[src/rtl/mem_arb_pkg.sv]
// Shared constants for the IF/D memory arbiter: FSM encoding, master ids, strobe width.
// All arbiter RTL and the interface import this package.
package mem_arb_pkg;

    typedef logic [1:0] state_t;

    localparam state_t ST_IDLE  = 2'd0;
    localparam state_t ST_ISSUE = 2'd1;
    localparam state_t ST_WAIT  = 2'd2;
    localparam state_t ST_RESP  = 2'd3;

    localparam logic MASTER_IF = 1'b0;
    localparam logic MASTER_D  = 1'b1;

    // MEM_LAT is at most 8, so MEM_LAT-1 fits in three bits.
    localparam int LAT_W = 3;

    function automatic int strb_w(input int data_w);
        return data_w / 8;
    endfunction

endpackage

[src/rtl/mem_bus_arbiter_if.sv]
// Bundle of the fetch port, load/store port and memory port seen by the arbiter.
// slave is the arbiter's view; master is the core+memory environment's view.
interface mem_bus_arbiter_if
    import mem_arb_pkg::*;
#(
    parameter int ADDR_W = 32,
    parameter int DATA_W = 32
);
    localparam int STRB_W = strb_w(DATA_W);

    logic              if_req;
    logic [ADDR_W-1:0] if_addr;
    logic              if_ack;
    logic [DATA_W-1:0] if_rdata;

    logic              d_req;
    logic              d_we;
    logic [ADDR_W-1:0] d_addr;
    logic [DATA_W-1:0] d_wdata;
    logic [STRB_W-1:0] d_wstrb;
    logic              d_ack;
    logic [DATA_W-1:0] d_rdata;

    logic              mem_en;
    logic              mem_we;
    logic [ADDR_W-1:0] mem_addr;
    logic [DATA_W-1:0] mem_wdata;
    logic [STRB_W-1:0] mem_wstrb;
    logic [DATA_W-1:0] mem_rdata;

    modport slave (
        input  if_req, if_addr,
        output if_ack, if_rdata,
        input  d_req, d_we, d_addr, d_wdata, d_wstrb,
        output d_ack, d_rdata,
        output mem_en, mem_we, mem_addr, mem_wdata, mem_wstrb,
        input  mem_rdata
    );

    modport master (
        output if_req, if_addr,
        input  if_ack, if_rdata,
        output d_req, d_we, d_addr, d_wdata, d_wstrb,
        input  d_ack, d_rdata,
        input  mem_en, mem_we, mem_addr, mem_wdata, mem_wstrb,
        output mem_rdata
    );

endinterface

[src/rtl/arb_pick.sv]
// Winner select between fetch and data with a starvation counter for fetch.
// Combinational pick; starve_cnt updates only on the cycle a grant is taken.
module arb_pick
    import mem_arb_pkg::*;
#(
    parameter int STARVE_MAX = 4
)(
    input  logic clk,
    input  logic rst,
    input  logic if_req,
    input  logic d_req,
    input  logic grant_en,
    output logic winner,
    output logic valid
);
    localparam int CNT_W = $clog2(STARVE_MAX + 2);
    localparam logic [CNT_W-1:0] CNT_MAX = CNT_W'(STARVE_MAX);

    logic [CNT_W-1:0] starve_cnt;
    logic             if_forced;

    assign if_forced = if_req && (starve_cnt == CNT_MAX);

    always_comb begin
        valid  = if_req | d_req;
        winner = MASTER_IF;
        if (d_req && !if_forced) begin
            winner = MASTER_D;
        end
    end

    always_ff @(posedge clk or negedge rst) begin
        if (!rst) begin
            starve_cnt <= '0;
        end else if (grant_en && valid) begin
            if (winner == MASTER_IF) begin
                starve_cnt <= '0;
            end else if (if_req && (starve_cnt != CNT_MAX)) begin
                starve_cnt <= starve_cnt + CNT_W'(1);
            end
        end
    end

endmodule

[src/rtl/mem_bus_arbiter.sv]
// Serialises IF and D accesses onto one single-port memory; ack arrives 2+MEM_LAT cycles after grant.
// Requesters hold req until ack; one access in flight, new grants only from IDLE.
module mem_bus_arbiter
    import mem_arb_pkg::*;
#(
    parameter int ADDR_W     = 32,
    parameter int DATA_W     = 32,
    parameter int MEM_LAT    = 1,
    parameter int STARVE_MAX = 4
)(
    input  logic             clk,
    input  logic             rst,
    mem_bus_arbiter_if.slave bus,
    output logic             busy
);
    localparam int STRB_W = strb_w(DATA_W);
    localparam logic [LAT_W-1:0] LAT_LOAD = LAT_W'(MEM_LAT - 1);

    state_t           state;
    logic             win_id;
    logic             win_we;
    logic [LAT_W-1:0] lat_cnt;

    logic             grant_en;
    logic             pick_id;
    logic             pick_vld;

    assign grant_en = (state == ST_IDLE);
    assign busy     = (state != ST_IDLE);

    arb_pick #(
        .STARVE_MAX (STARVE_MAX)
    ) u_pick (
        .clk      (clk),
        .rst      (rst),
        .if_req   (bus.if_req),
        .d_req    (bus.d_req),
        .grant_en (grant_en),
        .winner   (pick_id),
        .valid    (pick_vld)
    );

    // mem_* are registers loaded at grant, so the requester's attributes are
    // frozen for the whole access and nothing combinational reaches the memory.
    always_ff @(posedge clk or negedge rst) begin
        if (!rst) begin
            state         <= ST_IDLE;
            win_id        <= MASTER_IF;
            win_we        <= 1'b0;
            lat_cnt       <= '0;
            bus.mem_en    <= 1'b0;
            bus.mem_we    <= 1'b0;
            bus.mem_addr  <= '0;
            bus.mem_wdata <= '0;
            bus.mem_wstrb <= '0;
            bus.if_ack    <= 1'b0;
            bus.d_ack     <= 1'b0;
            bus.if_rdata  <= '0;
            bus.d_rdata   <= '0;
        end else begin
            bus.if_ack <= 1'b0;
            bus.d_ack  <= 1'b0;
            case (state)
                ST_IDLE: begin
                    if (pick_vld) begin
                        state      <= ST_ISSUE;
                        win_id     <= pick_id;
                        bus.mem_en <= 1'b1;
                        if (pick_id == MASTER_D) begin
                            win_we        <= bus.d_we;
                            bus.mem_we    <= bus.d_we;
                            bus.mem_addr  <= bus.d_addr;
                            bus.mem_wdata <= bus.d_wdata;
                            bus.mem_wstrb <= bus.d_we ? bus.d_wstrb : {STRB_W{1'b0}};
                        end else begin
                            win_we        <= 1'b0;
                            bus.mem_we    <= 1'b0;
                            bus.mem_addr  <= bus.if_addr;
                            bus.mem_wdata <= '0;
                            bus.mem_wstrb <= '0;
                        end
                    end
                end
                ST_ISSUE: begin
                    bus.mem_en    <= 1'b0;
                    bus.mem_we    <= 1'b0;
                    bus.mem_wstrb <= '0;
                    lat_cnt       <= LAT_LOAD;
                    state         <= ST_WAIT;
                end
                ST_WAIT: begin
                    if (lat_cnt != '0) begin
                        lat_cnt <= lat_cnt - 1'b1;
                    end else begin
                        state <= ST_RESP;
                        if (win_id == MASTER_D) begin
                            bus.d_ack <= 1'b1;
                            if (!win_we) begin
                                bus.d_rdata <= bus.mem_rdata;
                            end
                        end else begin
                            bus.if_ack   <= 1'b1;
                            bus.if_rdata <= bus.mem_rdata;
                        end
                    end
                end
                ST_RESP: begin
                    // Requester still holds req here; it is not looked at until IDLE.
                    state <= ST_IDLE;
                end
                default: begin
                    state <= ST_IDLE;
                end
            endcase
        end
    end

endmodule

[src/flat_wrapper.sv]
// flat-port wrapper written by rule: the top's interface ports become plain ports
module mem_bus_arbiter_flat import mem_arb_pkg::*;
#(
    parameter int ADDR_W     = 32,
    parameter int DATA_W     = 32,
    parameter int MEM_LAT    = 1,
    parameter int STARVE_MAX = 4
)
  (clk, rst, busy, bus_if_req, bus_if_addr, bus_if_ack, bus_if_rdata, bus_d_req, bus_d_we, bus_d_addr, bus_d_wdata, bus_d_wstrb, bus_d_ack, bus_d_rdata, bus_mem_en, bus_mem_we, bus_mem_addr, bus_mem_wdata, bus_mem_wstrb, bus_mem_rdata);
  mem_bus_arbiter_if #(.ADDR_W(ADDR_W), .DATA_W(DATA_W)) bus_i ();
  input  logic clk;
  input  logic rst;
  output logic busy;
  input wire logic [$bits(bus_i.if_req)-1:0] bus_if_req;
  input wire logic [$bits(bus_i.if_addr)-1:0] bus_if_addr;
  output wire logic [$bits(bus_i.if_ack)-1:0] bus_if_ack;
  output wire logic [$bits(bus_i.if_rdata)-1:0] bus_if_rdata;
  input wire logic [$bits(bus_i.d_req)-1:0] bus_d_req;
  input wire logic [$bits(bus_i.d_we)-1:0] bus_d_we;
  input wire logic [$bits(bus_i.d_addr)-1:0] bus_d_addr;
  input wire logic [$bits(bus_i.d_wdata)-1:0] bus_d_wdata;
  input wire logic [$bits(bus_i.d_wstrb)-1:0] bus_d_wstrb;
  output wire logic [$bits(bus_i.d_ack)-1:0] bus_d_ack;
  output wire logic [$bits(bus_i.d_rdata)-1:0] bus_d_rdata;
  output wire logic [$bits(bus_i.mem_en)-1:0] bus_mem_en;
  output wire logic [$bits(bus_i.mem_we)-1:0] bus_mem_we;
  output wire logic [$bits(bus_i.mem_addr)-1:0] bus_mem_addr;
  output wire logic [$bits(bus_i.mem_wdata)-1:0] bus_mem_wdata;
  output wire logic [$bits(bus_i.mem_wstrb)-1:0] bus_mem_wstrb;
  input wire logic [$bits(bus_i.mem_rdata)-1:0] bus_mem_rdata;
  assign bus_i.if_req = bus_if_req;
  assign bus_i.if_addr = bus_if_addr;
  assign bus_if_ack = bus_i.if_ack;
  assign bus_if_rdata = bus_i.if_rdata;
  assign bus_i.d_req = bus_d_req;
  assign bus_i.d_we = bus_d_we;
  assign bus_i.d_addr = bus_d_addr;
  assign bus_i.d_wdata = bus_d_wdata;
  assign bus_i.d_wstrb = bus_d_wstrb;
  assign bus_d_ack = bus_i.d_ack;
  assign bus_d_rdata = bus_i.d_rdata;
  assign bus_mem_en = bus_i.mem_en;
  assign bus_mem_we = bus_i.mem_we;
  assign bus_mem_addr = bus_i.mem_addr;
  assign bus_mem_wdata = bus_i.mem_wdata;
  assign bus_mem_wstrb = bus_i.mem_wstrb;
  assign bus_i.mem_rdata = bus_mem_rdata;
  mem_bus_arbiter #(.ADDR_W(ADDR_W), .DATA_W(DATA_W), .MEM_LAT(MEM_LAT), .STARVE_MAX(STARVE_MAX)) u_core (.clk(clk), .rst(rst), .bus(bus_i), .busy(busy));
endmodule
[config.mk]
export PLATFORM = ihp-sg13g2
export DESIGN_NAME = mem_bus_arbiter_flat
export DESIGN_NICKNAME = d
export VERILOG_FILES = /design/src/rtl/mem_arb_pkg.sv /design/src/rtl/mem_bus_arbiter_if.sv /design/src/rtl/arb_pick.sv /design/src/rtl/mem_bus_arbiter.sv /design/src/flat_wrapper.sv
export SDC_FILE = /design/constraint.sdc
export NUM_CORES = 1
export LEC_CHECK = 0
export ABC_AREA = 0
export BUFFER_PORTS_ARGS = -buffer_cell sg13g2_buf_2
export CORE_UTILIZATION = 45
export DETAILED_ROUTE_END_ITERATION = 16
export PLACE_DENSITY_LB_ADDON = 0.25
export SLEW_MARGIN = 20
export SYNTH_ARGS = -nofsm -noshare
export SYNTH_HDL_FRONTEND = slang
export SYNTH_HIERARCHICAL = 1
export SYNTH_SLANG_ARGS = --single-unit
[constraint.sdc]
create_clock -name clk -period 1.3 [get_ports clk]
set_clock_uncertainty 0.05 [all_clocks]
set_input_delay 0.195 -clock clk [delete_from_list [all_inputs] [get_ports clk]]
set_output_delay 0.195 -clock clk [all_outputs]
set_load 0.1 [all_outputs]
==> results of run 1 <==
## state kept, by name (all words and copies together), names as in the netlist
register                  cells
u_core/bus.mem_addr          32
u_core/state                  2
u_core/bus.if_rdata          32
u_core/win_id                 1
u_core/bus.d_rdata           32
u_core/bus.d_ack              1
u_core/bus.mem_wstrb          4
u_core/bus.mem_we             1
u_core/win_we                 1
u_core/bus.mem_wdata         32
u_core/bus.if_ack             1
u_core/u_pick/starve_cnt      3
u_core/lat_cnt                3
u_core/bus.mem_en             1
## worst paths after layout
check	slack (ns)	endpoint
max in group asynchronous	0.78	u_core/bus.if_rdata[2]$_DFFE_PN0P_
setup / recovery	0.05	busy
min in group asynchronous	0.05	u_core/bus.mem_wdata[27]$_DFFE_PN0P_
hold reg to reg	0.24	u_core/bus.mem_wstrb[3]$_DFFE_PN0P_
setup reg to reg	0.07	u_core/bus.mem_wdata[22]$_DFFE_PN0P_
hold / removal	0.03	u_core/u_pick/starve_cnt[2]$_DFFE_PN0P_
## power groups by stage
stage	Combinational [mW]	Clock (mW)	Sequential, mW
2_1_floorplan	2.64	0	16.7
6_report	12.5	5.26	9.96
4_1_cts	12.4	5.29	9.93
5_1_grt	12.9	5.54	10.1
3_5_place_dp	12.2	0	9.93
3_3_place_gp	12.1	0	9.89
## routing by layer
layer,wire [um],GRT usage
Metal5,8,0
Metal4,483,0
Metal3,13100,0.161
Metal2,15400,0.254
## logic make-up after synthesis
logic type             after synthesis  share of synthesized area
DFF                                146                      0.633
buffers and inverters               74                     0.0507
AOI/OAI and AO/OA                   51                     0.0416
and+or+nand+nor                     73                     0.0660
muxes                              130                      0.209
## synthesized netlist by cell type
library cell	count	share of area
dfrbpq_1	146	0.63
mux2_1	130	0.21
o21ai_1	46	0.037
inv_1	41	0.020
nand4_1	35	0.034
buf_1	16	0.010
buf_2	13	0.010
nand2_1	8	0.0051
nor2_1	6	0.0039
and2_1	4	0.0032
nor2b_1	4	0.0032
buf_8	3	0.0063
nand3_1	3	0.0024
or2_1	3	0.0024
a21oi_1	2	0.0016
a22oi_1	2	0.0019
nor2b_2	2	0.0022
a21o_1	1	0.0011
and3_1	1	0.0011
buf_16	1	0.0040
nand2_2	1	0.00096
nand2b_1	1	0.00080
nand2b_2	1	0.0013
nor3_2	1	0.0014
nor4_2	1	0.0019
or2_2	1	0.00096
or4_1	1	0.0013
## area by class of cell
class	instances	area [um2]
Clock buffer	49	1500
Timing Repair Buffer	427	4660
Multi-Input combinational cell	254	3580
Fill cell	1007	7270
Inverter	41	223
Sequential cell	146	7160
Clock inverter	14	76.2
## worst max-delay path, stage by stage (launching register included)
cell and delay (ns):
dfrbpq_1 0.21, nor2_2 0.10, buf_4 0.14, inv_1 0.08
buf_16 0.11
## metrics by stage
step	area (um2)	setup TNS [ns]	cells	hold WS [ns]	setup slack (ns)
detailed placement	14400	-3.23	795	0.238	-0.134
floorplan	11300	0	474	0.238	0.0619
global placement	14400	0	790	0.236	0.0891
finish	17200	0	931	0.0317	0.0545
CTS	17100	0	926	0.0179	0.00611
global route	17200	-0.0104	931	0.0157	-0.0104
## timing repair
| action | 4_1_cts | 5_1_grt |
|---|---|---|
| hold buffers | 68 | 0 |
| hold endpoints to repair | 99 | 0 |
| pin swaps | 0 | 2 |
| setup endpoints to repair | 30 | 23 |
| gates resized for setup | 5 | 9 |
| setup buffers | 0 | 5 |
==> results by group, run 1 <==
Status
  – Status: finished with violations
  – Failing checks: max-fanout violations

Clock tree
  – CTS max path bufs: 3
  – Clk root buf: buf_8
  – CTS sink cnt: 146
  – Worst-Skew Late Latency: 0.36 ns
  – CTS tree: done
  – TritonCTS Buffers: 49
  – Clock transition at the registers of the reported paths: 0.03 ns
  – CTS H-Tree Depth: 5

Routing
  – Routed wire length per instance: 31.2 um
  – Antenna Nets Post-Route: 0
  – Vias: 5,296
  – Remaining DRCs: 0
  – Drt pass-1 iters: 4
  – Final wirelength: 29.0 mm
  – DR vias/cell: 5.69
  – DR iter-0 viols: 301

Global routing
  – First-pass GRT wire length: 42.5 mm
  – Vias in the first global route: 5,768
  – Pin count of the biggest net entering global routing: 17
  – GRT Total Usage: 0.101
  – Initial antenna violation count: 0
  – Total grt overflow: 0

STA
  – Slew Viols, Final: 0
  – Final Hold Fails: 0
  – Max_slew headroom: 0.891
  – Setup violations, final: 0
  – Fmax: 803 MHz
  – Max-fanout violation count: 1
  – Final period util: 0.958
  – Tmin final: 1.25 ns
  – RSZ-0062 raised after global routing: yes
  – Worst-Margin Slew: 0.274 ns

Floorplan
  – Core Area: 0.0245 mm2
  – Chip Width: 193 um
  – # IOs: 274
  – Starting Density: 0.462
  – DIE HEIGHT: 193 um
  – Die Footprint: 0.0374 mm2
  – N_taps: 0
  – Cell Rows: 41

Pwr
  – Clock network fraction of design power: 0.190
  – Pwr Density: 1610 mW/mm2
  – Leak: 636 nW
  – Internal Power: 16.1 mW
  – Tot Pwr: 27.7 mW
  – Seq pwr share: 0.360
  – Max VDD drop: 35,600 uV
  – Switching power: 11.6 mW
  – Sw Share: 0.418
  – Logic pwr share: 0.450

Worst hold path
  – Hold Path Class: input pin to register
  – Worst hold stages: 3
  – HP Start: bus_d_req

Worst setup path
  – Arrival time at the worst endpoint: 1.00 ns
  – Critical Path Start: u_core/state[0]$_DFFE_PN0P_
  – Critical Path RT: 1.05 ns
  – Reg2reg start: u_core/u_pick/starve_cnt[2]$_DFFE_PN0P_
  – Worst-case reg-to-reg path depth: 9
  – Max FO, Critical Path: 8
  – Worst setup EP type: output pin
  – CP Class: register to output pin
  – Startpoint Class: register

Placement
  – Port buffer count: 273
  – GPL Wtd Cong: 0.602
  – Detail Placement HPWL: 20.9 mm

Cells and area
  – Layout area overhead: 52.3%
  – Commonest non-fill, non-tap cell in the layout: buf_2
  – # diodes: 0
  – Layout Utilization: 0.703
  – Fin nets: 1,056
  – Most frequent cells in the layout: buf_2, dfrbpq_1, mux2_1
  – Layout cell share with drive strength beyond 1: 0.420

Logic synthesis
  – Syn_area_per_cell: 23.8 um2
  – Post-Syn Area: 0.0113 mm2
  – Netlist cell types: 27
  – Synth warnings: 5
  – Register area share after synthesis: 0.633
  – Post-Syn Instances: 474
  – Synth Net Count: 611
  – Register bit total from synthesis: 146

Flow run
  – Max cap viols: 0
(Power assumes the default switching activity.)
==> run 2: changes to the inputs <==
GPL_TIMING_DRIVEN = 0   (was unset)
REMOVE_ABC_BUFFERS = 1   (was unset)
==> run 2 against run 1 <==
Effect of this change: the flow still finishes with violations (max-fanout violations); non-clock buffer count down 12; routed wire length grew 5.3%; via count increased by 2.0%; sequential power shrank 0.4%; critical path depth rose by 4; clock power is essentially flat; critical path type is now register to register; sequential share of layout area up 0.58 points; largest power group unchanged.
==> results by group, run 2 (same netlist as run 1, synthesis figures left out) <==
Worst setup path
  – Reg2reg start: u_core/u_pick/starve_cnt[2]$_DFFE_PN0P_
  – Crit path top cell by count: buf_4
  – Critical Path, Cell by Cell: nor2b_2 -> a21oi_1 -> buf_4 -> buf_8 -> buf_2 -> buf_4 -> nand4_1 -> o21ai_1
  – CP Class: register to register
  – Slowest CP cell: dfrbpq_2
  – Slowest cell delay on critical path: 0.20 ns
  – WP depth: 8
  – Arrival time at the worst endpoint: 1.43 ns
  – Max FO, Critical Path: 8
  – Crit path buf inv count: 4
  – Startpoint Class: register
  – Worst setup EP type: register
  – Critical Path RT: 1.48 ns
  – Critical Path Start: u_core/u_pick/starve_cnt[2]$_DFFE_PN0P_
  – Crit path max-delay family: buffers and inverters
  – Worst-case reg-to-reg path depth: 8

Routing
  – Remaining DRCs: 0
  – DR vias/cell: 5.88
  – Antenna Nets Post-Route: 0
  – Metal4 WL: 989 um
  – Drt pass-1 iters: 4
  – Routed wl Metal3: 13.7 mm
  – DR iter-0 viols: 305
  – Vias: 5,401
  – Metal2 Routed Length: 15.9 mm
  – Final wirelength: 30.6 mm
  – Routed wire length per instance: 33.3 um

Global routing
  – Total grt overflow: 0
  – Initial antenna violation count: 0
  – First-pass GRT wire length: 44.2 mm
  – Vias in the first global route: 5,748
  – Pin count of the biggest net entering global routing: 17
  – GRT Total Usage: 0.106

Flow run
  – Max cap viols: 0

Worst hold path
  – Worst hold stages: 3
  – HP Start: bus_d_req
  – Hold Path Class: input pin to register

STA
  – RSZ-0062 raised after global routing: no
  – Fin Setup TNS: 0 ns
  – Final period util: 0.960
  – Slew Viols, Final: 0
  – Max-fanout violation count: 1
  – Setup violations, final: 0
  – Max_slew headroom: 0.893
  – Tmin final: 1.25 ns
  – Final Hold Fails: 0
  – Worst-Margin Slew: 0.268 ns
  – Fmax: 801 MHz
  – Hold slack: 0.0334 ns

Clock tree
  – CTS max path bufs: 3
  – TritonCTS Buffers: 49
  – CTS sink cnt: 146
  – Clock transition at the registers of the reported paths: 0.03 ns
  – Clk root buf: buf_8
  – Worst-Skew Late Latency: 0.36 ns
  – CTS tree: done
  – CTS H-Tree Depth: 5

Cells and area
  – Most frequent cells in the layout: buf_2, dfrbpq_1, mux2_1
  – Fin nets: 1,044
  – Layout area overhead: 50.2%
  – # diodes: 0
  – Layout Cells excl Fill: 919
  – Layout cell share with drive strength beyond 1: 0.405
  – Final instance area: 0.0170 mm2
  – Commonest non-fill, non-tap cell in the layout: buf_2
  – Final-layout fill cell count: 1,011

Floorplan
  – Cell Rows: 41
  – # IOs: 274
  – Core Area: 0.0245 mm2
  – N_taps: 0
  – Die Footprint: 0.0374 mm2
  – DIE HEIGHT: 193 um
  – Chip Width: 193 um
  – Starting Density: 0.462

Pwr
  – Pwr Density: 1630 mW/mm2
  – Leak: 647 nW
  – Max VDD drop: 12,700 uV

Status
  – Failing checks: max-fanout violations
  – Status: finished with violations

Placement
  – Port buffer count: 273
  – GPL Wtd Cong: 0.608
  – DP Area: 0.0140 mm2
  – Detail Placement HPWL: 21.7 mm
  – Placed insts: 787
-- run 2: changes by cell type in the layout (fill, tap and decap cells not counted), moves of 2 or more --
cell      before  now
buf_8         51   46
buf_1         29   39
buf_2        302  285
dfrbpq_2       3    5
dfrbpq_1     143  141
-- run 2: path summary, 6_finish.rpt --
check / slack [ns] / end
max: 0.05 / u_core/bus.mem_wdata[3]$_DFFE_PN0P_
min: 0.03 / u_core/u_pick/starve_cnt[2]$_DFFE_PN0P_
max reg2reg: 0.05 / u_core/bus.mem_wdata[3]$_DFFE_PN0P_
min reg2reg: 0.25 / u_core/bus.mem_wdata[1]$_DFFE_PN0P_
max in group asynchronous: 0.24 / u_core/bus.mem_addr[29]$_DFFE_PN0P_
min in group asynchronous: 0.13 / u_core/state[1]$_DFFE_PN0P_
-- run 2: area by class of cell --
cell class / count / area, um2 / area share
timing repair buffer: 415 / 4430 / 0.261
clock inverter: 14 / 76.2 / 0.00449
multi-input combinational: 254 / 3580 / 0.211
clock buffer: 49 / 1500 / 0.0886
inverter: 41 / 225 / 0.0133
sequential: 146 / 7160 / 0.422
-- run 2: power breakdown --
group          internal [mW]  switching [mW]
clock network           3.68            1.56
logic                   3.32            9.26
registers               9.12           0.796
-- run 2: metal layers --
metal,global-route usage,share of wire
Metal5,0,0.00013
Metal4,0.000832,0.032
Metal3,0.165,0.45
Metal2,0.270,0.52
-- run 2: per-stage QoR --
| step | utilization | setup slack [ns] | power, mW |
|---|---|---|---|
| after CTS | 0.690 | -0.00801 | 27.7 |
| after global placement | 0.549 | -2.38 | 21.9 |
| after floorplan | - | -1.55 | 19.3 |
| final | 0.694 | 0.0516 | 27.7 |
| after detailed placement | 0.570 | -0.742 | 21.9 |
| after global routing | 0.694 | 0.00346 | 28.6 |
-- run 2: what timing repair did --
action / CTS / global route
hold buffers: 68 / 0
resized for setup: 56 / 22
setup buffers: 2 / 0
endpoints found under the setup margin: 109 / 86
endpoints found under the hold margin: 99 / 0
pin swaps: 1 / 3
cloned: 0 / 0
-- run 2: worst register-to-register path, stage delays in order, from the launching register on --
cell and delay [ns]:
dfrbpq_2 0.20, nor2b_2 0.10, a21oi_1 0.09, buf_4 0.14, buf_8 0.09, buf_2 0.11, buf_4 0.13, nand4_1 0.13
o21ai_1 0.08
==> run 3: changes to the inputs <==
PLACE_DENSITY = 0.79   (was unset)
PLACE_DENSITY_LB_ADDON = unset   (was 0.25)
==> run 3 against run 2 <==
Effect of this change: critical path type unchanged; worst hold slack worse by 0.011 ns; clock power is 2% higher; the run still ends with max-fanout violations unresolved; clock-buffer cell count stayed put; critical endpoint is now u_core/bus.mem_wdata[10]$_DFFE_PN0P_; register-to-register slack worse by 0.03 ns.
==> results by group, run 3 (same netlist as run 1, synthesis figures left out) <==
Status
  – Status: finished with violations
  – Failing checks: max-fanout violations

Routing
  – Vias: 5,671
  – Routed wire length per instance: 36.3 um
  – Final wirelength: 33.9 mm
  – Remaining DRCs: 0
  – DR vias/cell: 6.08
  – Antenna Nets Post-Route: 0
  – Drt pass-1 iters: 5
  – DR iter-0 viols: 378
  – Highest routing layer actually used: Metal5
  – Metal4 WL: 1.18 mm
  – Metal2 Routed Length: 18.3 mm
  – Routed wl Metal3: 14.4 mm

Global routing
  – Pin count of the biggest net entering global routing: 17
  – Vias in the first global route: 5,949
  – GRT Total Usage: 0.117
  – Total grt overflow: 0
  – First-pass GRT wire length: 48.3 mm
  – Initial antenna violation count: 0

Worst hold path
  – Hold Path Class: input pin to register
  – Worst hold stages: 3
  – Worst Hold Path EP: u_core/u_pick/starve_cnt[2]$_DFFE_PN0P_
  – HP Start: bus_d_req

STA
  – RSZ-0062 raised after global routing: yes
  – Final Hold Fails: 0
  – Worst-Margin Slew: 0.257 ns
  – Tmin final: 1.28 ns
  – Fmax: 779 MHz
  – Hold slack: 0.0220 ns
  – Max_slew headroom: 0.898
  – Slew Viols, Final: 0
  – Final period util: 0.987
  – Max-fanout violation count: 1
  – Setup violations, final: 0

Clock tree
  – Clk root buf: buf_8
  – CTS sink cnt: 146
  – CTS max path bufs: 3
  – CTS tree: done
  – CTS H-Tree Depth: 5
  – Worst-Skew Late Latency: 0.37 ns
  – TritonCTS Buffers: 49
  – Clock transition at the registers of the reported paths: 0.03 ns

Placement
  – DP Area: 0.0139 mm2
  – GPL Wtd Cong: 0.581
  – Detail Placement HPWL: 22.7 mm
  – Port buffer count: 273
  – Placed insts: 786

Worst setup path
  – Startpoint Class: register
  – Max FO, Critical Path: 8
  – CP Class: register to register
  – Reg2reg start: u_core/u_pick/starve_cnt[2]$_DFFE_PN0P_
  – Worst setup EP type: register
  – Worst-case reg-to-reg path depth: 8
  – FF-to-FF setup slack: 0.02 ns
  – Arrival time at the worst endpoint: 1.46 ns
  – Critical Path RT: 1.48 ns
  – R2r endpoint: u_core/bus.mem_wdata[10]$_DFFE_PN0P_

Cells and area
  – Layout Utilization: 0.703
  – Final-layout fill cell count: 954
  – Layout Cells excl Fill: 933
  – # diodes: 0
  – Commonest non-fill, non-tap cell in the layout: buf_2
  – Layout cell share with drive strength beyond 1: 0.405
  – Most frequent cells in the layout: buf_2, dfrbpq_1, mux2_1
  – Final instance area: 0.0172 mm2
  – Layout area overhead: 52.2%
  – Fin nets: 1,058

Floorplan
  – Core Area: 0.0245 mm2
  – N_taps: 0
  – Chip Width: 193 um
  – Die Footprint: 0.0374 mm2
  – DIE HEIGHT: 193 um
  – Cell Rows: 41
  – # IOs: 274
  – Starting Density: 0.462

Pwr
  – Max VDD drop: 17,700 uV
  – Switching power: 12.1 mW
  – Logic pwr share: 0.459
  – Leak: 646 nW
  – Clock network fraction of design power: 0.189
  – Pwr Density: 1650 mW/mm2
  – Seq pwr share: 0.352
  – Sw Share: 0.425
  – Internal Power: 16.3 mW

Flow run
  – Max cap viols: 0
run 3: routing by layer:
layer	up-vias	global-route usage
Metal1	2692	-
Metal2	2767	0.304
Metal3	210	0.174
Metal4	2	0.00309
Metal5	-	0
run 3: worst max path at each step:
stage / start / endpoint / cells past startpoint
2_1_floorplan: u_core/u_pick/starve_cnt[2]$_DFFE_PN0P_ / u_core/bus.mem_wstrb[0]$_DFFE_PN0P_ / 4
3_3_place_gp: bus_if_req / u_core/bus.mem_wstrb[3]$_DFFE_PN0P_ / 5
3_5_place_dp: bus_d_req / u_core/bus.mem_addr[28]$_DFFE_PN0P_ / 9
4_1_cts: u_core/state[1]$_DFFE_PN0P_ / busy / 6
5_1_grt: u_core/state[1]$_DFFE_PN0P_ / u_core/bus.mem_wstrb[3]$_DFFE_PN0P_ / 8
6_report: u_core/u_pick/starve_cnt[2]$_DFFE_PN0P_ / u_core/bus.mem_wdata[10]$_DFFE_PN0P_ / 8
run 3: power groups by stage:
stage / Combinational (mW) / Clock (mW) / Sequential (mW)
2_1_floorplan: 2.56 / 0 / 16.7
3_3_place_gp: 12.0 / 0 / 9.85
3_5_place_dp: 12.1 / 0 / 9.88
4_1_cts: 12.6 / 5.32 / 9.90
5_1_grt: 13.4 / 5.61 / 10.1
6_report: 13.0 / 5.36 / 9.98
run 3: per-stage QoR:
| step | total power, mW | TNS [ns] | setup WS [ns] |
|---|---|---|---|
| floorplan | 19.3 | -111.12 | -1.55 |
| global placement | 21.9 | -318.48 | -2.42 |
| detailed placement | 22.0 | -44.02 | -0.694 |
| CTS | 27.9 | 0 | 0.00317 |
| global route | 29.1 | -0.119 | -0.0298 |
| finish | 28.4 | 0 | 0.0167 |
run 3: layout make-up:
cell class | instances | area (um2) | share of cell area
timing repair buffer | 429 | 4650 | 0.270
clock inverter | 14 | 76.2 | 0.00443
sequential | 146 | 7160 | 0.416
clock buffer | 49 | 1500 | 0.0874
inverter | 41 | 236 | 0.0137
multi-input combinational | 254 | 3580 | 0.208
run 3: worst max-delay path: stages, from the launching register on:
cell      delay [ns]
dfrbpq_2        0.19
nor2b_2         0.10
a21oi_1         0.08
buf_4           0.13
buf_8           0.09
buf_4           0.11
buf_8           0.09
nand4_1         0.20
o21ai_1         0.10
run 3: what timing repair did:
item / CTS / global route
pin swaps: 3 / 5
endpoints found under the hold margin: 99 / 0
hold buffers: 68 / 0
setup endpoints to repair: 140 / 91
gates resized for setup: 67 / 30
gates cloned: 0 / 0
setup buffers: 9 / 8
